<file path="src/rtl/mem_debug_arbiter.sv">
// ============================================================================
// mem_debug_arbiter
//
// Purpose:
//   Shares the data-RAM port between the CPU MEM stage and a debug dump engine.
//   In IDLE the CPU owns the RAM port through a combinational pass-through mux.
//   A one-cycle dump request freezes the pipeline. The engine then waits for a
//   halt confirmation and streams DUMP_WORDS 32-bit words, one valid/ready beat
//   per word, before it returns the port to the CPU.
//
// Optional feature (compile-time macro MEM_ARB_WRITE_GUARD_EN):
//   While the CPU owns the port, a CPU write at or above the dumped window
//   (address >= DUMP_WORDS*4) is dropped and o_wr_fault pulses for one cycle.
//   Without the macro every CPU write passes and o_wr_fault stays 0.
//
// Ports:
//   i_clk, i_reset         clock (rising edge), asynchronous active-low reset
//   i_cpu_*                MEM-stage address / store data / re / we / bhw
//   i_mem_rdata            registered read data (one-cycle latency)
//   o_mem_*                address / store data / re / we / bhw to the RAM
//   o_stall_cpu            pipeline freeze while a dump owns the port
//   i_dbg_dump_req         one-cycle dump start request
//   i_dbg_halted           pipeline confirmed halted
//   o_dbg_data/o_dbg_addr  dumped word and its byte address
//   o_dbg_valid/i_dbg_ready  beat handshake
//   o_dbg_busy             dump in progress
//   o_dbg_done             one-cycle dump-complete pulse
//   o_wr_fault             one-cycle blocked-write pulse
// ============================================================================
module mem_debug_arbiter #(
    parameter int NB_WIDTH   = 32,
    parameter int NB_ADDR    = 9,
    parameter int DUMP_WORDS = 128
) (
    input  logic                i_clk,
    input  logic                i_reset,
    input  logic [NB_WIDTH-1:0] i_cpu_addr,
    input  logic [NB_WIDTH-1:0] i_cpu_wdata,
    input  logic                i_cpu_re,
    input  logic                i_cpu_we,
    input  logic [2:0]          i_cpu_bhw,
    input  logic [NB_WIDTH-1:0] i_mem_rdata,
    output logic [NB_WIDTH-1:0] o_mem_addr,
    output logic [NB_WIDTH-1:0] o_mem_wdata,
    output logic                o_mem_re,
    output logic                o_mem_we,
    output logic [2:0]          o_mem_bhw,
    output logic                o_stall_cpu,
    input  logic                i_dbg_dump_req,
    input  logic                i_dbg_halted,
    output logic [NB_WIDTH-1:0] o_dbg_data,
    output logic [NB_ADDR-1:0]  o_dbg_addr,
    output logic                o_dbg_valid,
    input  logic                i_dbg_ready,
    output logic                o_dbg_busy,
    output logic                o_dbg_done,
    output logic                o_wr_fault
);

    // A single-word dump still needs a one-bit index register.
    localparam int IDX_W = (DUMP_WORDS > 1) ? $clog2(DUMP_WORDS) : 1;
    localparam logic [IDX_W-1:0] IDX_ZERO = IDX_W'(0);
    localparam logic [IDX_W-1:0] IDX_ONE  = IDX_W'(1);
    localparam logic [IDX_W-1:0] IDX_LAST = IDX_W'(DUMP_WORDS - 1);
    localparam logic [2:0]       BHW_WORD = 3'b011;

    // The dumped window has to fit in the RAM byte-address space, and the CPU
    // address must be wide enough to carry a word-aligned dump address.
    generate
        if ((DUMP_WORDS * 4) > (2 ** NB_ADDR)) begin : g_window_check
            $error("mem_debug_arbiter: DUMP_WORDS*4 exceeds 2**NB_ADDR");
        end
        if (NB_WIDTH < (IDX_W + 2)) begin : g_width_check
            $error("mem_debug_arbiter: NB_WIDTH too narrow for dump addresses");
        end
    endgenerate

    typedef enum logic [2:0] {
        IDLE      = 3'd0,
        WAIT_HALT = 3'd1,
        ADDR      = 3'd2,
        CAPT      = 3'd3,
        HOLD      = 3'd4,
        DONE      = 3'd5
    } state_t;

    state_t                state_r;
    state_t                state_nx_s;
    logic [IDX_W-1:0]      idx_r;
    logic [IDX_W-1:0]      idx_nx_s;
    logic                  capture_s;
    logic                  wr_block_s;
    logic [NB_WIDTH-1:0]   dump_mem_addr_s;
    logic [NB_ADDR-1:0]    dump_dbg_addr_s;
    logic [NB_WIDTH-1:0]   dbg_data_r;
    logic [NB_ADDR-1:0]    dbg_addr_r;
    logic                  dbg_valid_r;
    logic                  dbg_busy_r;
    logic                  dbg_done_r;
    logic                  stall_r;
    logic                  wr_fault_r;

    // Byte address of the current word: index*4, zero-extended.
    assign dump_mem_addr_s = NB_WIDTH'({idx_r, 2'b00});
    assign dump_dbg_addr_s = NB_ADDR'({idx_r, 2'b00});

`ifdef MEM_ARB_WRITE_GUARD_EN
    localparam logic [NB_WIDTH-1:0] GUARD_LIMIT = NB_WIDTH'(DUMP_WORDS * 4);
    assign wr_block_s = (state_r == IDLE) && i_cpu_we && (i_cpu_addr >= GUARD_LIMIT);
`else
    assign wr_block_s = 1'b0;
`endif

    // Next-state and index update for the dump sequencer.
    always_comb begin
        state_nx_s = state_r;
        idx_nx_s   = idx_r;
        capture_s  = 1'b0;
        case (state_r)
            IDLE: begin
                if (i_dbg_dump_req) begin
                    state_nx_s = WAIT_HALT;
                    idx_nx_s   = IDX_ZERO;
                end else begin
                    state_nx_s = IDLE;
                end
            end
            WAIT_HALT: begin
                if (i_dbg_halted) begin
                    state_nx_s = ADDR;
                end else begin
                    state_nx_s = WAIT_HALT;
                end
            end
            // Losing the halt before the word is captured re-issues the same
            // word after resume; the index is left untouched.
            ADDR: begin
                if (i_dbg_halted) begin
                    state_nx_s = CAPT;
                end else begin
                    state_nx_s = WAIT_HALT;
                end
            end
            CAPT: begin
                if (i_dbg_halted) begin
                    state_nx_s = HOLD;
                    capture_s  = 1'b1;
                end else begin
                    state_nx_s = WAIT_HALT;
                end
            end
            // The beat is already latched, so a halt drop here is ignored and
            // the handshake completes.
            HOLD: begin
                if (i_dbg_ready) begin
                    if (idx_r == IDX_LAST) begin
                        state_nx_s = DONE;
                    end else begin
                        state_nx_s = ADDR;
                        idx_nx_s   = idx_r + IDX_ONE;
                    end
                end else begin
                    state_nx_s = HOLD;
                end
            end
            DONE: begin
                state_nx_s = IDLE;
                idx_nx_s   = IDX_ZERO;
            end
            default: begin
                state_nx_s = IDLE;
                idx_nx_s   = IDX_ZERO;
            end
        endcase
    end

    // RAM port mux: CPU pass-through in IDLE, dump reads otherwise.
    always_comb begin
        o_mem_addr  = i_cpu_addr;
        o_mem_wdata = i_cpu_wdata;
        o_mem_re    = i_cpu_re;
        o_mem_we    = i_cpu_we;
        o_mem_bhw   = i_cpu_bhw;
        if (state_r == IDLE) begin
            o_mem_addr  = i_cpu_addr;
            o_mem_wdata = i_cpu_wdata;
            o_mem_re    = i_cpu_re;
            o_mem_we    = i_cpu_we & ~wr_block_s;
            o_mem_bhw   = i_cpu_bhw;
        end else begin
            o_mem_addr  = dump_mem_addr_s;
            o_mem_wdata = {NB_WIDTH{1'b0}};
            o_mem_re    = (state_r == ADDR) || (state_r == CAPT);
            o_mem_we    = 1'b0;
            o_mem_bhw   = BHW_WORD;
        end
    end

    // Sequencer state and word index.
    always_ff @(posedge i_clk or negedge i_reset) begin
        if (!i_reset) begin
            state_r <= IDLE;
            idx_r   <= IDX_ZERO;
        end else begin
            state_r <= state_nx_s;
            idx_r   <= idx_nx_s;
        end
    end

    // Captured beat; the RAM returns data one cycle after the ADDR cycle.
    always_ff @(posedge i_clk or negedge i_reset) begin
        if (!i_reset) begin
            dbg_data_r <= {NB_WIDTH{1'b0}};
            dbg_addr_r <= {NB_ADDR{1'b0}};
        end else if (capture_s) begin
            dbg_data_r <= i_mem_rdata;
            dbg_addr_r <= dump_dbg_addr_s;
        end else begin
            dbg_data_r <= dbg_data_r;
            dbg_addr_r <= dbg_addr_r;
        end
    end

    // Status flags are registered from the next state so that they line up
    // exactly with the state register.
    always_ff @(posedge i_clk or negedge i_reset) begin
        if (!i_reset) begin
            dbg_valid_r <= 1'b0;
            dbg_busy_r  <= 1'b0;
            dbg_done_r  <= 1'b0;
            stall_r     <= 1'b0;
            wr_fault_r  <= 1'b0;
        end else begin
            dbg_valid_r <= (state_nx_s == HOLD);
            dbg_busy_r  <= (state_nx_s != IDLE);
            dbg_done_r  <= (state_nx_s == DONE);
            stall_r     <= (state_nx_s != IDLE);
            wr_fault_r  <= wr_block_s;
        end
    end

    assign o_dbg_data  = dbg_data_r;
    assign o_dbg_addr  = dbg_addr_r;
    assign o_dbg_valid = dbg_valid_r;
    assign o_dbg_busy  = dbg_busy_r;
    assign o_dbg_done  = dbg_done_r;
    assign o_stall_cpu = stall_r;
    assign o_wr_fault  = wr_fault_r;

endmodule

</file>
<file path="config.mk">
export PLATFORM = ihp-sg13g2
export DESIGN_NAME = mem_debug_arbiter
export DESIGN_NICKNAME = d
export VERILOG_FILES = /design/src/rtl/mem_debug_arbiter.sv
export SDC_FILE = /design/constraint.sdc
export NUM_CORES = 1
export LEC_CHECK = 0
export BUFFER_PORTS_ARGS = -buffer_cell sg13g2_buf_2
export CAP_MARGIN = 20
export CELL_PAD_IN_SITES_DETAIL_PLACEMENT = 1
export CELL_PAD_IN_SITES_GLOBAL_PLACEMENT = 2
export CORE_ASPECT_RATIO = 1.2
export CORE_MARGIN = 20
export CORE_UTILIZATION = 27
export CTS_CLUSTER_DIAMETER = 150
export DETAILED_ROUTE_END_ITERATION = 7
export PLACE_DENSITY_LB_ADDON = 0.3
export SLEW_MARGIN = 25
export SYNTH_ARGS = -nofsm -noshare
export SYNTH_HDL_FRONTEND = slang
export SYNTH_SLANG_ARGS = --single-unit
</file>
<file path="constraint.sdc">
create_clock -name i_clk -period 2.7 [get_ports i_clk]
set_clock_uncertainty 0.15 [all_clocks]
set_input_delay 0.27 -clock i_clk [delete_from_list [all_inputs] [get_ports i_clk]]
set_output_delay 0.27 -clock i_clk [all_outputs]
set_load 0.05 [all_outputs]
</file>
### Word level (Yosys, flattened, before mapping)

Index checks and enable logic that the tools add are counted.

* register bits: 52
* latch bits: 0
* memory bits (writable): 0
* ROM bits: 0
* input bits: 106
* memories: 0

* add/sub/neg operators: 1
* multiply operators: 0
* divide/modulo/power cells: 0
* order comparisons: 0
* equal/unequal tests: 10
* shift-type cells: 0
* muxes and demuxes: 18
* bitwise logic cells: 1
* reductions and logical operators: 5

Operator list (count)
* two-way mux 32 bit: 2
* two-way mux 7 bit: 3
* one-hot mux 7 bit (3 select lines): 1
* one-hot mux 3 bit (5 select lines): 1
* two-way mux 3 bit: 4
* equality test 3 bit, second input constant: 3
* adder 7 x 1 -> 7 bit, second input constant: 1
* equality test 7 bit, second input constant: 1
* equality test 3 x 2 -> 1 bit, second input constant: 2
* != test 2 bit, second input constant: 3
* two-way mux 1 bit: 5
* two-way mux 2 bit: 2
* AND reduction 4 bit: 1
* equality test 3 x 1 -> 1 bit, second input constant: 1
* logical NOT 3 bit: 1
* nonzero test 3 bit: 1
* OR reduction 3 bit: 1
* logical OR 1 bit: 1
* NOT 1 bit: 1

### Longest topological paths before layout

Gate-level depths: netlist (run 1).

* depth after elaboration: 5
* mapped depth: 7

### Worst setup path after synthesis (run 1)

No wires, ideal clock.

* kind: flip-flop to output port
* start point: register state_r[1]
* end point: output port o_mem_addr[8]
* data arrival time: 1.056 ns
* path slack: 1.224 ns
* cell stages (with the launch flop): 7
* buffers on the path: 3
* cells stage by stage: dfrbpq_1 or2_1 buf_2 nor2_1 buf_2 buf_2 o21ai_1

* cells in the longest elaborated chain, start to end: 2

Ends and longest elaborated chain
* from (decl): line 87 `state_t state_r;`
* from (signal assigned): line 205 `state_r <= state_nx_s;`
* logical NOT 3 bit: line 184 `if (state_r == IDLE) begin`
* two-way mux 32 bit: line 184
* to (decl): line 43 `output logic [NB_WIDTH-1:0] o_mem_addr,`

No other way between the ends.

### Worst setup path after layout (run 1)

* start point: register state_r[1]
* end point: output port o_mem_addr[0]

Same word-level chain as after synthesis.

==> flow_summary.json, run 1 <==
{
  "fin_util_pct": 41.4,
  "clk_path_buf_depth": 2,
  "cts_setup_buffers": 0,
  "cp_slowest_stage_delay_ns": 0.22,
  "power_density_nw_per_um2": 608,
  "drc_errors": 0,
  "critPathLaunchType": "flip-flop",
  "synth.most_common_cell": "and2_1",
  "crit_required_ns": 2.28,
  "synth_top_cells_by_count": "and2_1, dfrbpq_1, mux2_1, buf_2",
  "place_congestion": 0.652,
  "hold_path_class": "primary input to async pin",
  "cts_tree": "built",
  "cts.sinks": 52,
  "p_total_mw": 4.28,
  "drv_fanout": 0,
  "portBuffers": 217,
  "synth_seq_cells": 52,
  "ys_top_cells_by_area": "dfrbpq_1, mux2_1, and2_1",
  "comb_power_share_pct": 53.9,
  "numCtsBuffers": 9,
  "clk_latency_ns": 0.17,
  "fp.coreArea_um2": 17000,
  "status": "complete, no violations",
  "p_leak_nw": 617,
  "grtUsageTotal_pct": 6.85,
  "htree_levels": 3,
  "crit_fanout": 8,
  "rsz0062_at_grt": "no",
  "avgSynthCellArea_um2": 19.4,
  "p_seq_share_pct": 36.0,
  "worst_slack_ns": 0.740,
  "io_pins": 221,
  "relSlewSlack_pct": 86.9,
  "routed_wl_um": 15400,
  "whs_ns": 0.125,
  "antenna_found_initial": 0,
  "fill_cells": 1246,
  "synthToLayoutAreaGrowth_pct": 46.1,
  "hold_viol": 0,
  "drtIter0Drc": 83,
  "synthCells": 248,
  "cp-end-kind": "output pin",
  "drv_slew": 0,
  "yosys.area.top_type_share_pct": 52.9,
  "synthDistinctLibCells": 27,
  "place_ws_ns": 0.895,
  "dieArea_um2": 30200,
  "post_drt_via_cell_ratio": 4.97,
  "fmax_ghz": 0.510,
  "crit_chain": "or2_1 -> nor2_1 -> buf_1 -> buf_1 -> buf_1 -> and2_1 -> buf_2",
  "path_class": "flip-flop to output pin",
  "finalCritPeriodShare_pct": 72.6,
  "syn_area_um2": 4810,
  "ctsHoldBuffers": 0,
  "arrival_ns": 1.54,
  "wl_per_cell_um": 31.5,
  "ctsRootBufferMaster": "buf_8",
  "crit_start": "state_r[1]",
  "die_h_um": 186,
  "first_pass_iters": 4,
  "drive_gt1_share_pct": 46.9,
  "crit_path_top_delay_cell": "dfrbpq_1",
  "yosysTopAreaCell": "dfrbpq_1",
  "fin_tns_setup_ns": 0,
  "ys_seq_area_share_pct": 52.9,
  "switchingPower_mw": 1.84,
  "diodes": 0,
  "grt_pass1_vias": 2827,
  "antenna_left": 0,
  "grt_max_degree": 9,
  "ff_latch_area_um2": 2550,
  "ctsResizeCount": 0,
  "drv_cap": 0,
  "synthFlopType": "dfrbpq_1",
  "r2r_cells": 5,
  "vias": 2434,
  "start_util_pct": 28.3,
  "r2r_start": "state_r[2]",
  "die_x_um": 162,
  "fin_crit_ns": 1.96,
  "n_tap_cell": 0,
  "gr-total-overflow": 0,
  "dp_hpwl_um": 13500,
  "std_cell_rows": 37,
  "nets": 594,
  "synth_warnings": 1,
  "p_clk_share_pct": 10.1,
  "grt_pass1_wl_um": 22200,
  "tightestPinTransition_ns": 0.328,
  "multi_input_area_um2": 2020,
  "p_int_mw": 2.44,
  "path_clk_slew_ns": 0.03,
  "swShare_pct": 42.9,
  "setup_violations": 0,
  "ir_worst_vdd_mv": 5.35,
  "critPathMostFrequentCell": "buf_1"
}
## cells in the final DEF, fill, tap and decap left out, types with 2 or more instances in the layout
cell / n
and3_1: 2
inv_1: 8
nand2_1: 6
dfrbpq_1: 52
nand3_1: 2
nor2b_1: 5
a21oi_1: 5
and2_1: 61
a21o_1: 5
nor4_1: 3
buf_8: 9
nor2_1: 7
tielo: 3
buf_1: 30
mux2_2: 3
nand4_1: 5
mux2_1: 44
buf_2: 217
o21ai_1: 8
nand2b_1: 8
## sequential cells by signal, summed over array words and instances (netlist names)
name / cells
idx_r: 7
state_r: 3
o_stall_cpu: 1
o_dbg_valid: 1
o_dbg_data: 32
o_dbg_addr: 7
o_dbg_done: 1
## routing by layer
layer / up-vias / track usage, % / wire (um)
Metal1: 1352 / - / -
Metal2: 1082 / 14.6 / 6890
Metal3: 0 / 12.9 / 8530
Metal4: 0 / 0 / 0
Metal5: - / 0 / 0
## critical path: cells and delay by family (launching register included)
kind	cells	cell delay [ns]
buf+inv	4	0.70
flops	1	0.22
simple gates	3	0.45
## through the flow
step | cells | instance area (um2)
final | 490 | 7030
after global routing | 490 | 7030
after CTS | 490 | 7030
after detailed placement | 477 | 6800
after global placement | 477 | 6800
after floorplan | 250 | 4830
## final timing paths
kind	slack (ns)	end
max in group asynchronous	1.55	o_dbg_data[4]
hold reg to reg	0.17	o_dbg_addr[3]
hold / removal	0.12	o_dbg_data[9]
setup / recovery	0.74	o_mem_addr[0]
setup reg to reg	1.21	o_dbg_data[9]
min in group i_clk	0.14	o_dbg_data[5]
## cell type report
type                    count  share of cell area [%]
repair buffers            247                    31.1
tie cells                   3                   0.310
inverters                   4                   0.310
flip-flops and latches     52                    36.2
clock inverters             4                   0.310
clock buffers               9                    3.02
multi-input cells         171                    28.8
## power groups by stage
stage          clock, mW  sequential (mW)  combinational (mW)
2_1_floorplan          0             1.97                1.25
3_3_place_gp           0             1.54                2.32
3_5_place_dp           0             1.55                2.33
4_1_cts            0.445             1.54                2.34
5_1_grt            0.471             1.57                2.44
6_report           0.434             1.54                2.30
## kinds of logic after synthesis
kind of cell	synth area share (%)
other cells	0.151
mux	17.8
xor+xnor	0.302
simple gates	19.8
compound gates	4.07
buf+inv	4.90
flops	52.9
(Power assumes the default switching activity.)
==> run 2: changes to the inputs <==
Settings changed: ABC_AREA set to 1, CORE_UTILIZATION 27 to 24.
Clock period 2.7 ns to 2 ns, I/O delays scaled along.
==> flow_summary.json, run 2 <==
{
  "layout_common_cells": "buf_2, nor2b_1, dfrbpq_1",
  "path_clk_slew_ns": 0.03,
  "routed-wl-metal4_um": 117,
  "dp_hpwl_um": 14700,
  "io_pins": 221,
  "comb_power_share_pct": 52.4,
  "yosys.area.top_type_share_pct": 54.3,
  "synth_warnings": 1,
  "hold_viol": 0,
  "layout_commonest_cell": "buf_2",
  "std_cell_rows": 39,
  "start_util_pct": 25.0,
  "p_clk_share_pct": 10.6,
  "post_drt_via_cell_ratio": 5.02,
  "grt_pass1_wl_um": 23300,
  "r2r_start": "state_r[2]",
  "arrival_ns": 1.40,
  "ir_worst_vdd_mv": 5.28,
  "clk_latency_ns": 0.17,
  "fin_crit_ns": 1.75,
  "diodes": 0,
  "crit_required_ns": 1.65,
  "htree_levels": 3,
  "yosysTopAreaCell": "dfrbpq_1",
  "hold_path_class": "primary input to flip-flop",
  "cts_setup_buffers": 0,
  "synth_seq_cells": 52,
  "ctsHoldBuffers": 0,
  "switchingPower_mw": 2.42,
  "finalCritPeriodShare_pct": 87.3,
  "grt_max_degree": 9,
  "ys_top_cells_by_area": "dfrbpq_1, mux2_1, nor2b_1",
  "ctsResizeCount": 0,
  "nets": 620,
  "antenna_found_initial": 0,
  "crit_path_top_delay_cell": "dfrbpq_1",
  "antenna_left": 0,
  "fin_tns_setup_ns": 0,
  "drt-metal2-wl_um": 11000,
  "portBuffers": 217,
  "synthCells": 273,
  "cts.sinks": 52,
  "setup_violations": 0,
  "fmax_ghz": 0.573,
  "grtUsageTotal_pct": 6.75,
  "p_seq_share_pct": 37.0,
  "crit_chain": "nor2_1 -> inv_1 -> nor2_2 -> inv_2 -> buf_1 -> buf_1 -> nor2b_1 -> buf_2",
  "wl_per_cell_um": 32.3,
  "whs_ns": 0.0708,
  "crit_start": "state_r[1]",
  "critPathMostFrequentCell": "buf_1",
  "grt_pass1_vias": 2793,
  "first_pass_iters": 4,
  "synth_top_cells_by_count": "nor2b_1, dfrbpq_1, nand2_1, mux2_1, o21ai_1",
  "drc_errors": 0,
  "syn_area_um2": 4700,
  "fp.coreArea_um2": 18800,
  "ctsRootBufferMaster": "buf_8",
  "routed_wl_um": 16700,
  "drv_fanout": 0,
  "rsz0062_at_grt": "no",
  "crit_fanout": 8,
  "place_congestion": 0.552,
  "relSlewSlack_pct": 85.0,
  "status": "complete, no violations",
  "critPathLaunchType": "flip-flop",
  "drv_cap": 0,
  "cp_slowest_stage_delay_ns": 0.19,
  "n_tap_cell": 0,
  "p_leak_nw": 729,
  "cp-end-kind": "output pin",
  "p_int_mw": 3.09,
  "largest_reg_flops": 32,
  "wl_metal3_um": 5510,
  "cts_tree": "built",
  "gr-total-overflow": 0,
  "vias": 2592,
  "swShare_pct": 44.0,
  "dieArea_um2": 32400,
  "numCtsBuffers": 9,
  "drv_slew": 0,
  "synthFlopType": "dfrbpq_1",
  "synthToLayoutAreaGrowth_pct": 49.0,
  "drive_gt1_share_pct": 46.1,
  "ys_seq_area_share_pct": 54.3,
  "hold_path.startpoint": "i_mem_rdata[26]",
  "die_h_um": 193,
  "die_x_um": 168,
  "power_density_nw_per_um2": 788,
  "clk_path_buf_depth": 2,
  "avgSynthCellArea_um2": 17.2,
  "path_class": "flip-flop to output pin",
  "tightestPinTransition_ns": 0.377,
  "synth.most_common_cell": "nor2b_1",
  "drtIter0Drc": 95,
  "synthDistinctLibCells": 21
}
[run 2: cell types whose count changed after synthesis, moves of 4 or more]
cell      previous run  this run
nand2b_1             8         2
nor2_1               7        12
and2_1              61         2
a21o_1               5         1
inv_1                4        13
buf_2               11         4
nand3_1              2         9
mux2_1              44        32
nor2b_1              5        60
o21ai_1              8        17
nand2_1              6        39
buf_1                6        13
[run 2: metal layers]
| metal | vias to the layer above | share of wire (%) | track usage [%] |
|---|---|---|---|
| Metal1 | 1397 | - | - |
| Metal2 | 1183 | 66 | 20.3 |
| Metal3 | 12 | 33 | 8.29 |
| Metal4 | 0 | 0.70 | 0 |
| Metal5 | - | 0 | 0 |
[run 2: final timing paths]
path	slack, ns	cells after the start	end
max	0.25	8	o_mem_wdata[25]
min	0.07	2	o_dbg_data[26]
max reg2reg	0.54	5	o_dbg_data[25]
min reg2reg	0.14	2	o_dbg_addr[5]
max in group asynchronous	1.08	3	o_dbg_data[22]
min in group asynchronous	0.09	1	o_dbg_data[10]
[run 2: layout make-up]
cell class / count / area (um2)
fillers: 1391 / 11800
repair buffers: 245 / 2180
flip-flops and latches: 52 / 2550
clock inverters: 4 / 21.8
inverters: 16 / 92.5
clock buffers: 9 / 212
multi-input cells: 187 / 1920
tie cells: 3 / 21.8
[run 2: logic make-up (layout without fill, tap and decap cells)]
group           Yosys count  after routing  share of synthesized area [%]
simple gates            135            135                           24.5
flops                    52             52                           54.3
buf+inv                  33            274                           4.75
mux                      32             32                           12.4
compound gates           20             20                           3.94
other cells               1              3                          0.155
[run 2: critical path, delay by kind of cell (launching register included)]
kind,cells,cell delay [ns]
AND/OR/NAND/NOR,3,0.35
flip-flops,1,0.19
buffers and inverters,5,0.68
[run 2: power groups by stage]
stage	logic (mW)	clock network (mW)	registers, mW
finish	2.89	0.586	2.04
global route	3.05	0.642	2.07
CTS	2.92	0.606	2.05
detailed placement	2.92	0	2.06
global placement	2.88	0	2.05
floorplan	1.43	0	2.59
[run 2: through the flow]
step | util, % | power (mW) | instances | setup slack [ns] | cell area (um2)
3_5_place_dp | 36.1 | 4.97 | 503 | 0.412 | 6760
6_report | 37.3 | 5.51 | 516 | 0.254 | 7000
5_1_grt | 37.3 | 5.76 | 516 | 0.0549 | 7000
3_3_place_gp | 36.1 | 4.93 | 503 | 0.497 | 6760
4_1_cts | 37.3 | 5.58 | 516 | 0.208 | 7000
2_1_floorplan | - | 4.01 | 275 | 0.559 | 4710
==> run 3: changes to the inputs <==
Settings changed: ABC_AREA 1 to unset, CORE_UTILIZATION 24 to 22.
Clock period 2 ns to 1.5 ns, I/O delays scaled along.
==> flow_summary.json, run 3 (synthesis results as in run 1) <==
{
  "clk_path_buf_depth": 2,
  "clk_latency_ns": 0.17,
  "nets": 611,
  "largest_reg_flops": 32,
  "place_ws_ns": 0.0902,
  "drv_slew": 0,
  "crit_fanout": 8,
  "diodes": 0,
  "fin_crit_ns": 1.41,
  "drc_errors": 0,
  "cts_setup_buffers": 0,
  "grtUsageTotal_pct": 6.09,
  "die_h_um": 202,
  "p_total_mw": 8.03,
  "fmax_ghz": 0.709,
  "numCtsBuffers": 9,
  "synthToLayoutAreaGrowth_pct": 54.2,
  "grt_max_degree": 9,
  "highest_layer": "Metal4",
  "cp-end-kind": "output pin",
  "worst_slack_ns": 0.0895,
  "tightestPinTransition_ns": 0.231,
  "vias": 2521,
  "drive_gt1_share_pct": 48.5,
  "std_cell_rows": 42,
  "p_int_mw": 4.66,
  "first_pass_iters": 4,
  "layout_commonest_cell": "buf_2",
  "ir_worst_vdd_mv": 7.35,
  "hold_path_class": "primary input to flip-flop",
  "post_drt_via_cell_ratio": 4.97,
  "htree_levels": 3,
  "routed-wl-metal4_um": 13,
  "p_clk_share_pct": 9.7,
  "path_clk_slew_ns": 0.03,
  "layout_common_cells": "buf_2, and2_1, dfrbpq_1",
  "crit_required_ns": 1.20,
  "wl_per_cell_um": 32.1,
  "finalCritPeriodShare_pct": 94.0,
  "place_congestion": 0.656,
  "dp_hpwl_um": 14200,
  "critPathLaunchType": "flip-flop",
  "setup_violations": 0,
  "drv_fanout": 0,
  "routed_wl_um": 16300,
  "grt_pass1_wl_um": 23300,
  "io_pins": 221,
  "drv_cap": 0,
  "cts.sinks": 52,
  "swShare_pct": 42.0,
  "antenna_found_initial": 0,
  "dieArea_um2": 35400,
  "status": "complete, no violations",
  "whs_ns": 0.0144,
  "p_seq_share_pct": 34.5,
  "path_class": "flip-flop to output pin",
  "portBuffers": 217,
  "p_leak_nw": 876,
  "wl_metal3_um": 9440,
  "relSlewSlack_pct": 90.8,
  "cts_tree": "built",
  "fp.coreArea_um2": 21300,
  "arrival_ns": 1.11,
  "die_x_um": 175,
  "grt_pass1_vias": 2915,
  "start_util_pct": 22.6,
  "drtIter0Drc": 54,
  "finalNonFillerCells": 507,
  "gr-total-overflow": 0,
  "power_density_nw_per_um2": 1080,
  "dp.cells": 492,
  "antenna_left": 0,
  "n_tap_cell": 0,
  "hold_viol": 0,
  "comb_power_share_pct": 55.8,
  "switchingPower_mw": 3.37,
  "ctsRootBufferMaster": "buf_8",
  "drt-metal2-wl_um": 6800
}
==> run 3: cell types whose count changed in the layout (fill, tap and decap cells not counted), moves of 4 or more <==
cell      delta
inv_1        -9
nand3_1      -7
mux2_1      +12
buf_1        +6
o21ai_1      -9
buf_4       +33
a21o_1       +4
and2_1      +59
nor2b_1     -55
nor2_1       -6
nand2b_1     +6
buf_2       -24
nand2_1     -33
==> run 3: through the flow <==
step | instance area [um2] | setup TNS [ns] | utilization, %
4_1_cts | 7310 | -0.00685 | 34.2
6_report | 7420 | 0 | 34.8
3_3_place_gp | 6960 | 0 | 32.6
5_1_grt | 7420 | -0.0129 | 34.8
2_1_floorplan | 4830 | 0 | -
3_5_place_dp | 6960 | 0 | 32.6
==> run 3: layer usage <==
metal | vias to the layer above | GRT usage (%)
Metal1 | 1381 | -
Metal2 | 1136 | 11.8
Metal3 | 4 | 12.4
Metal4 | 0 | 0
Metal5 | - | 0
==> run 3: area by class of cell <==
type / count / area [um2]
fillers: 1553 / 13900
repair buffers: 264 / 2570
flip-flops and latches: 52 / 2550
multi-input cells: 171 / 2030
clock buffers: 9 / 212
clock inverters: 4 / 21.8
inverters: 4 / 21.8
tie cells: 3 / 21.8
==> run 3: final timing paths <==
path / start / end / slack (ns) / depth (start not counted)
setup / recovery: state_r[0] / o_mem_wdata[27] / 0.09 / 7
hold / removal: i_mem_rdata[0] / o_dbg_data[0] / 0.01 / 2
setup reg to reg: state_r[2] / o_dbg_addr[5] / 0.18 / 5
hold reg to reg: o_dbg_data[24] / o_dbg_data[24] / 0.17 / 1
max in group asynchronous: i_reset / state_r[2] / 0.75 / 3
min in group asynchronous: i_reset / o_dbg_data[24] / 0.07 / 1
==> run 3: worst max-delay path: stages, from the launching register on <==
cell      delay [ns]
dfrbpq_2        0.20
or2_1           0.12
nor2_2          0.07
buf_8           0.09
buf_2           0.10
buf_2           0.12
and2_1          0.10
buf_2           0.14
==> run 3: power by group through the flow <==
stage                     combinational (mW)  sequential, mW  clock (mW)
after global routing                    4.72            2.82       0.854
after floorplan                         2.25            3.54           0
after CTS                               4.46            2.77       0.802
after detailed placement                4.34            2.79           0
final                                   4.48            2.77       0.780
after global placement                  4.33            2.77           0
==> run 3: timing repair <==
item                                    4_1_cts  5_1_grt
endpoints found under the setup margin       42       52
hold endpoints to repair                      0        2
gates resized for setup                      26       16
hold buffers                                  0        2
